File: config.mk
export PLATFORM = asap7
export DESIGN_NAME = sorted_unique_extract
export DESIGN_NICKNAME = d
export VERILOG_FILES = /design/src/rtl/sorted_unique_extract.sv
export SDC_FILE = /design/constraint.sdc
export NUM_CORES = 1
export LEC_CHECK = 0
export BUFFER_PORTS_ARGS = -buffer_cell BUFx2_ASAP7_75t_R
export CAP_MARGIN = 10
export CORE_MARGIN = 1.2
export CORE_UTILIZATION = 58
export CORNER = WC
export CTS_CLUSTER_SIZE = 12
export DETAILED_ROUTE_END_ITERATION = 8
export PLACE_DENSITY_LB_ADDON = 0.15
export REMOVE_ABC_BUFFERS = 1
export SETUP_SLACK_MARGIN = 40.0
export SLEW_MARGIN = 15
export SYNTH_ARGS = -nofsm -noshare
export SYNTH_HDL_FRONTEND = slang
export SYNTH_SLANG_ARGS = --single-unit
File: constraint.sdc
# times in ps, capacitances in fF
create_clock -name clk -period 1340 [get_ports clk]
set_input_delay 67 -clock clk [delete_from_list [all_inputs] [get_ports clk]]
set_output_delay 67 -clock clk [all_outputs]
set_load 0.5 [all_outputs]
File: src/rtl/sorted_unique_extract.sv
// Collapses a sorted input frame into (value, occurrence count) pairs, one per distinct value,
// and reports the frame's distinct-value total and any ordering violation.
module sorted_unique_extract #(
  parameter int unsigned WIDTH = 32,
  parameter int unsigned CW    = 8
) (
  input  logic             clk,
  input  logic             rst,
  input  logic             in_valid,
  output logic             in_ready,
  input  logic [WIDTH-1:0] in_data,
  input  logic             in_last,
  output logic             out_valid,
  input  logic             out_ready,
  output logic [WIDTH-1:0] out_data,
  output logic [CW-1:0]    out_count,
  output logic             out_last,
  output logic             done,
  output logic [CW-1:0]    uniq_total,
  output logic             sort_err
);

  typedef enum logic [1:0] {StIdle, StRun, StFlush} state_e;

  state_e           state_q, state_d;
  logic [WIDTH-1:0] cur_val_q, cur_val_d;
  logic [CW-1:0]    cur_cnt_q, cur_cnt_d;
  logic [CW-1:0]    cnt_inc;
  logic [CW-1:0]    pair_cnt_q;
  logic             sort_err_d;

  logic             load;
  logic [WIDTH-1:0] load_data;
  logic [CW-1:0]    load_cnt;
  logic             load_last;

  logic             reg_free;
  logic             accept;
  logic             emit;

  assign reg_free = !out_valid || out_ready;
  assign in_ready = (state_q != StFlush) && reg_free;
  assign accept   = in_valid && in_ready;
  assign emit     = out_valid && out_ready;
  assign done     = emit && out_last;
  // Occurrence count sticks at all-ones rather than wrapping.
  assign cnt_inc  = (cur_cnt_q == {CW{1'b1}}) ? cur_cnt_q : cur_cnt_q + CW'(1);

  always_comb begin
    state_d    = state_q;
    cur_val_d  = cur_val_q;
    cur_cnt_d  = cur_cnt_q;
    sort_err_d = sort_err;
    load       = 1'b0;
    load_data  = cur_val_q;
    load_cnt   = cur_cnt_q;
    load_last  = 1'b0;
    unique case (state_q)
      StIdle: begin
        if (accept) begin
          sort_err_d = 1'b0;
          if (in_last) begin
            load      = 1'b1;
            load_data = in_data;
            load_cnt  = CW'(1);
            load_last = 1'b1;
          end else begin
            cur_val_d = in_data;
            cur_cnt_d = CW'(1);
            state_d   = StRun;
          end
        end
      end
      StRun: begin
        if (accept) begin
          if (in_data == cur_val_q) begin
            cur_cnt_d = cnt_inc;
            if (in_last) begin
              load      = 1'b1;
              load_cnt  = cnt_inc;
              load_last = 1'b1;
              state_d   = StIdle;
            end
          end else begin
            // Out-of-order word still opens a new run; only the flag records it.
            if (in_data < cur_val_q) sort_err_d = 1'b1;
            load      = 1'b1;
            cur_val_d = in_data;
            cur_cnt_d = CW'(1);
            if (in_last) state_d = StFlush;
          end
        end
      end
      StFlush: begin
        if (reg_free) begin
          load      = 1'b1;
          load_last = 1'b1;
          state_d   = StIdle;
        end
      end
      default: state_d = StIdle;
    endcase
  end

  always_ff @(posedge clk) begin
    if (rst) begin
      state_q    <= StIdle;
      cur_val_q  <= '0;
      cur_cnt_q  <= '0;
      pair_cnt_q <= '0;
      sort_err   <= 1'b0;
      uniq_total <= '0;
      out_valid  <= 1'b0;
      out_data   <= '0;
      out_count  <= '0;
      out_last   <= 1'b0;
    end else begin
      state_q   <= state_d;
      cur_val_q <= cur_val_d;
      cur_cnt_q <= cur_cnt_d;
      sort_err  <= sort_err_d;
      if (load) begin
        out_valid <= 1'b1;
        out_data  <= load_data;
        out_count <= load_cnt;
        out_last  <= load_last;
      end else if (emit) begin
        out_valid <= 1'b0;
      end
      if (emit) begin
        if (out_last) begin
          uniq_total <= pair_cnt_q + CW'(1);
          pair_cnt_q <= '0;
        end else begin
          pair_cnt_q <= pair_cnt_q + CW'(1);
        end
      end
    end
  end

endmodule

# == After elaboration in Yosys (flattened, before gate mapping) ==
# Cells that the tools add are included.
# op_classes
addsub,2
bitwise,0
div_mod_pow,0
mul,0
n_mux,45
eq_ne,12
n_shift,0
n_reduce_logical,14
order_cmp,1
# ops
operator,count
two-way mux 32 bit,7
two-way mux 8 bit,11
case mux 32 bit (2 select lines),1
== test 32 bit,1
< comparator 32 bit,1
case mux 8 bit (2 select lines),2
"adder 8 x 1 -> 8 bit, second input constant",2
"!= test 2 bit, second input constant",8
AND reduction 5 bit,3
two-way mux 2 bit,7
two-way mux 1 bit,13
"== test 8 bit, second input constant",1
case mux 1 bit (3 select lines),2
case mux 2 bit (3 select lines),1
logical AND 1 bit,4
AND reduction 4 bit,1
nonzero test 2 bit,2
"== test 2 x 1 -> 1 bit, second input constant",1
"== test 2 bit, second input constant",1
logical NOT 2 bit,1
case mux 1 bit (2 select lines),1
AND reduction 2 bit,1
logical NOT 1 bit,1
logical OR 1 bit,1
# totals
out_inout_bits,53
in_bits,37
latchBits,0
reg_bits,101
ramBits,0
romBits,0
word_cells,84
n_memories,0

# == Logic depth before layout (Yosys ltp) ==
# Gate-level depths: netlist (run 1).
# logic_depth
depth_word,7
depth_mapped,12
mapped_depth_nobuf,7

# == Worst setup path before layout (run 1) ==
# No wires, ideal clock.
# synth_path
path_type,flip-flop to flip-flop
from,reg cur_val_q[9]
to,reg cur_val_q[11]
t_arrival_ps,569.3
stages_incl_launch_ff,11
required_ps,1312.7
n_path_buf,4
slack_ps,743.4
setup_time_ps,27.3
period_less_slack_ps,596.6
cell_sequence,DFFHQNx1 AO22x1 OR5x1 OR4x1 OR5x1 BUFx6f NAND2x2 BUFx12f BUFx2 OA211x2 BUFx3
# synth_between
elab_chain_len,3
# synth_rtl
element,line_no,rtl
start: declaration,26,"logic [WIDTH-1:0] cur_val_q, cur_val_d;"
start signal: assignment,119,cur_val_q <= cur_val_d;
== test 32 bit,76,if (in_data == cur_val_q) begin
!= test 2 bit (no line),-,
AND reduction 5 bit (no line),-,
# No other way between the ends.
# A chain may end at the register's enable or synchronous reset.

# == Worst setup path in the final report (run 1) ==
# layout_path
from,reg cur_val_q[2]
to,reg cur_val_q[22]
# The elaborated chain is that of the path after synthesis.

==> summary.txt, run 1 <==
Outcome
  • Run status: finished clean

Place
  • PortBufs: 89
  • Worst slack at placement: 528 ps
  • Placed cells: 806
  • Hpwl dp: 1100 um
  • GPL Wtd Cong: 0.580

Drt
  • DRT antenna net count: 0
  • First-pass iteration count of the detailed router: 4
  • DR vias/cell: 7.34
  • Iter 0 DRT Violations: 162
  • Vias: 6050
  • Residual DRC count: 0
  • Routed len/inst: 1.93 um
  • WL final: 1590 um

Finish
  • Area delta synth->final: 5.49%
  • Final nets: 766
  • Utilization after layout: 62.3%
  • ANT cells: 0
  • Ratio of cells with drive above 1 in the final layout: 47.8%
  • Fin cells: 824

Pwr
  • Leak: 1190 nW
  • Power per standard cell area: 1760 nW/um^2
  • Maximum vdd drop: 0.000662 V

Synthesis
  • Synth cell types: 36
  • Synth Cell Area: 88.0 um^2
  • Ys Warns: 1
  • Commonest cells post-synth: DFFHQNx1, NAND2x1, OA211x2, INVx1, BUFx2
  • Yosys top cell area share: 33.5%
  • Top-count cell post-synth: DFFHQNx1
  • Main area contributors after synthesis: DFFHQNx1, OA211x2, NAND2x1, AND2x2, OA21x2
  • Seq cells post-synth: 101
  • Cell taking the most area after synthesis: DFFHQNx1
  • Post-Syn Instances: 706
  • Syn Area/Cell: 0.125 um^2
  • Sequential share of the synthesized area: 33.5%
  • Asr flop ratio synth: 0%
  • Ys flop type: DFFHQNx1

CTS
  • Clk root buf: BUFx4
  • Later-pin clock latency in the skew report: 97 ps
  • Clock Pin Slew Worst Setup and Hold Paths: 41 ps
  • CTS Buf Count: 9
  • Post_cts resized: 0
  • H-tree level count: 3
  • Post-CTS Setup Bufs: 0
  • Hold Buf Count CTS: 0
  • Clock Sinks: 101
  • CTS tree: built
  • Clk buf depth: 2

Min path
  • End of the worst hold path: state_q[0]
  • Worst hold start: in_last
  • Hold Crit Class: primary input to flop
  • Worst hold path stage count: 3

Die
  • Die Wd: 14.7 um
  • Chip height: 14.7 um
  • Core Area: 149 um^2
  • Die area: 217 um^2
  • Top Ports: 90
  • Row count: 45
  • Initial core utilization: 59.1%

Timing
  • Max Clk Rate: 1300 MHz
  • Min cycle time layout: 769 ps
  • Unrepaired setup endpoints after global routing: no
  • Rel. slew slack: 24.8%
  • Slew @ Worst Pin: 241 ps
  • Fin crit share: 57.4%
  • Slew Limit Fails: 0
  • Setup TNS: 0 ps
  • Final-report hold violation count: 0
  • Final setup viols: 0
  • Worst setup margin: 571 ps
  • Final Skew: 7.74 ps

Worst setup path
  • Critical path arrival: 846 ps
  • Crit path kind: flop to flop
  • CP Capture Type: flop
  • Max stage delay on crit path: 119 ps
  • R2R setup slack: 571 ps
  • Crit-path cells: XNOR2x2 > OR4x1 > OR4x1 > OR5x1 > NAND2x2 > BUFx6f > BUFx2 > OA211x2
  • CP most frequent cell: OR4x1
  • Critical R2R Launch: cur_val_q[2]
  • Slowest cell on the critical path: OR5x1
  • Reg2Reg Depth: 8
  • Req. time, crit path: 1416 ps
  • Critical path launch point type: flop
  • Critical Path Fanout Max: 25
  • R2R Path End: cur_val_q[22]

GRT
  • GRT overflow: 0
  • Global-route wire length before repair: 2590 um
  • Total GRT Usage: 9.05%
  • Vias in the first global route: 5647
  • Largest net degree at the start of global routing: 65

Run
  • Max_cap viols: 0
worst max-delay path by stage:
stage | startpoint | end | slack, ps | cells after the start
floorplan | out_valid | out_data[0] | 633 | 5
global placement | cur_val_q[13] | cur_val_q[22] | 541 | 7
detailed placement | cur_val_q[13] | cur_val_q[30] | 528 | 7
CTS | cur_val_q[13] | cur_val_q[30] | 522 | 7
global route | cur_val_q[13] | cur_val_q[22] | 551 | 8
finish | cur_val_q[2] | cur_val_q[22] | 571 | 8
state kept, by name, summed over array words and instances (netlist names):
name and cells:
sort_err 1, cur_cnt_q 8, pair_cnt_q 8, uniq_total 8, state_q 2, out_data 32, cur_val_q 32, out_last 1
out_count 8, out_valid 1
layer usage:
layer	routed length, um	GRT usage, %
M2	633	20.3
M4	136	2.58
M3	747	17.8
M6	0	0
M7	0	0
M5	69	3.37
layout make-up:
class                           count  area [um^2]
Clock buffer                       15         1.98
Clock inverter                      1       0.0729
Fill cell                         813         56.1
Inverter                           74         3.27
Multi-Input combinational cell    448         48.2
Sequential cell                   101         29.5
Tap cell                           90         2.62
Timing Repair Buffer               95         7.17
where the power goes:
part           internal, mW  switching [mW]
combinational        0.0206          0.0165
clock                0.0217          0.0229
sequential           0.0761         0.00468
cells in the final DEF (no fill, tap or decap), types with 6 or more instances in the layout:
cell type,netlist,layout
BUFx2,53,93
INVx1,74,73
OA21x2,42,42
AND4x1,7,7
OA211x2,79,79
MAJx2,13,13
AND2x2,51,51
AND3x1,12,12
OR3x1,14,14
XOR2x2,19,19
AOI21x1,12,12
NOR2x1,15,15
OR2x2,9,9
DFFHQNx1,101,101
NAND2x1,79,79
OA22x2,6,6
BUFx4,0,9
AO21x1,32,31
XNOR2x2,16,16
through the flow:
stage	total power [mW]	instance area, um^2	hold slack [ps]
after floorplan	0.114	80.9	58.3
after global placement	0.121	90.4	85.1
after detailed placement	0.122	90.4	85.6
after CTS	0.164	92.5	7.81
after global routing	0.169	92.8	7.11
final	0.164	92.8	12.2
critical path, delay by kind of cell, from the launching register on:
kind                      cells  cell delay [ps]
AOI/OAI and AO/OA             1               68
xor gates and xnor gates      1               66
buffers and inverters         2              152
DFF                           1              111
and+or+nand+nor               4              340
cell families (layout without fill, tap and decap cells):
kind of cell,after synthesis,after routing,share of synthesized area (%)
AO/OA/AOI/OAI,196,196,25.3
AND/OR/NAND/NOR,204,204,21.2
XOR/XNOR,35,35,6.38
adder cells (fa/ha/maj),13,13,1.94
buffers and inverters,157,185,11.7
flip-flops,101,101,33.5
No activity file was read; power rests on OpenSTA's default activity.
==> inputs of run 2 (changes only) <==
==> constraint.sdc (replaced) <==
# times in ps, capacitances in fF
create_clock -name clk -period 723 [get_ports clk]
set_input_delay 36.15 -clock clk [delete_from_list [all_inputs] [get_ports clk]]
set_output_delay 36.15 -clock clk [all_outputs]
set_load 0.5 [all_outputs]
==> run 2 against run 1 <==
Register-to-register slack got worse by 510 ps; fmax is 17% higher; die area stayed put; clock-buffer cell count is 1 lower; flip-flop and latch count unchanged; critical path type unchanged.
==> summary.txt, run 2 (synthesis gave the netlist of run 1 again) <==
Finish
  • Design Area, Final: 95.7 um^2
  • Most common cell after layout, fill and taps aside: BUFx2
  • ANT cells: 0
  • Largest registers: cur_val_q x32, out_data x32
  • Area of the multi-input gates: 48.2 um^2
  • Most frequent cells in the layout: BUFx2, DFFHQNx1, OA211x2, NAND2x1, INVx1
  • Ratio of cells with drive above 1 in the final layout: 50.5%
  • Layout filler cell count: 835
  • FF+latch area: 29.5 um^2
  • Final nets: 805
  • Area delta synth->final: 8.75%

CTS
  • Clock Pin Slew Worst Setup and Hold Paths: 45 ps
  • Clk buf depth: 2
  • H-tree level count: 3
  • Later-pin clock latency in the skew report: 98 ps
  • Post_cts resized: 0
  • CTS Buf Count: 9
  • CTS tree: built
  • Clk root buf: BUFx4
  • Clock Sinks: 101

Place
  • DP Area: 90.6 um^2
  • PortBufs: 89
  • GPL Wtd Cong: 0.551
  • Hpwl dp: 1110 um

Worst setup path
  • Critical path launch point type: flop
  • CP Capture Type: flop
  • Reg2Reg Depth: 8
  • Critical path arrival: 754 ps
  • Crit path kind: flop to flop
  • Req. time, crit path: 818 ps
  • Critical Path Fanout Max: 44

Timing
  • Rel. slew slack: 33.3%
  • Setup TNS: 0 ps
  • Final setup viols: 0
  • Slew Limit Fails: 0
  • Final Skew: 7.29 ps
  • Final-report hold violation count: 0
  • Unrepaired setup endpoints after global routing: no
  • Min cycle time layout: 659 ps
  • Slew @ Worst Pin: 214 ps
  • Fin crit share: 91.1%
  • Max Clk Rate: 1520 MHz

Drt
  • Routed len/inst: 1.87 um
  • DR vias/cell: 7.15
  • Residual DRC count: 0
  • First-pass iteration count of the detailed router: 4
  • DRT antenna net count: 0
  • Vias: 6171
  • WL final: 1610 um
  • Iter 0 DRT Violations: 182

Pwr
  • Internal: 0.216 mW
  • Maximum vdd drop: 0.00135 V
  • Sequential Power Share: 50.2%
  • Leak: 1230 nW
  • Power per standard cell area: 3120 nW/um^2
  • Switch Pwr: 0.0821 mW
  • Sw Ratio: 27.5%
  • Clk network pwr share: 25.6%
  • Power share of the combinational group: 24.2%

Die
  • Row count: 45
  • Core Area: 149 um^2
  • Die Wd: 14.7 um
  • Initial core utilization: 59.1%
  • Top Ports: 90
  • Die area: 217 um^2
  • Chip height: 14.7 um

GRT
  • Largest net degree at the start of global routing: 78
  • Global-route wire length before repair: 2680 um
  • Vias in the first global route: 5904
  • Total GRT Usage: 9.35%
  • GRT overflow: 0

Min path
  • Hold Crit Class: primary input to flop
  • Worst hold path stage count: 3

Outcome
  • Run status: finished clean

Run
  • Max_cap viols: 0
==> run 2: changes by cell type in the layout (fill, tap and decap cells not counted) <==
cell / previous run / this run
BUFx6f: 1 / 0
BUFx24: 1 / 0
BUFx3: 0 / 2
BUFx4f: 3 / 0
INVx3: 2 / 3
BUFx12f: 0 / 1
BUFx2: 93 / 131
BUFx10: 2 / 3
BUFx16f: 0 / 1
==> run 2: final cells by class <==
| cell class | count | area share (%) |
|---|---|---|
| well taps | 90 | 2.74 |
| multi-input cells | 448 | 50.4 |
| clock inverters | 2 | 0.152 |
| repair buffers | 134 | 10.7 |
| flip-flops and latches | 101 | 30.8 |
| inverters | 74 | 3.41 |
| clock buffers | 14 | 1.75 |
==> run 2: per-stage QoR <==
step	util, %	worst slack, ps	total power, mW	hold slack, ps	instances
3_5_place_dp	60.8	81.6	0.225	84.5	808
2_1_floorplan	-	15.7	0.210	27.5	623
5_1_grt	64.2	49.0	0.308	10.7	863
6_report	64.2	64.0	0.299	16.6	863
3_3_place_gp	60.8	90.5	0.224	83.7	808
4_1_cts	63.8	72.3	0.299	0.928	860
==> run 2: per-layer routing <==
layer | up-vias | global-route usage (%) | part of all wire, % | wire length (um)
M7 | - | 0 | 0 | 0
M6 | 0 | 0 | 0 | 0
M5 | 0 | 3.24 | 4.3 | 69
M4 | 65 | 2.36 | 7.8 | 125
M3 | 283 | 18.8 | 49 | 782
M2 | 3341 | 21.0 | 39 | 635
M1 | 2482 | - | - | -
==> run 2: power groups by stage <==
stage               logic, mW  registers, mW  clock network [mW]
floorplan              0.0550          0.155                   0
global placement       0.0685          0.155                   0
detailed placement     0.0691          0.156                   0
CTS                    0.0720          0.150              0.0769
global route           0.0765          0.151              0.0810
finish                 0.0724          0.150              0.0764
==> run 2: worst paths after layout <==
check / slack (ps) / start / to
worst min-delay path: 17 / in_data[31] / cur_val_q[31]
worst min register to register: 86 / uniq_total[3] / uniq_total[3]
worst max register to register: 64 / cur_val_q[9] / cur_val_q[30]
worst max-delay path: 64 / cur_val_q[9] / cur_val_q[30]
==> run 2: critical path: stages, from the launching register on <==
cell and delay [ps]:
DFFHQNx1 115, AO22x1 61, OR5x1 76, OR4x1 72, OR5x1 118, NAND2x2 31
BUFx5 76, NAND2x1 26, OA211x2 59
==> run 2: timing repair <==
item	in CTS	in global routing
hold buffers	36	1
setup buffers	0	0
hold endpoints to repair	38	1
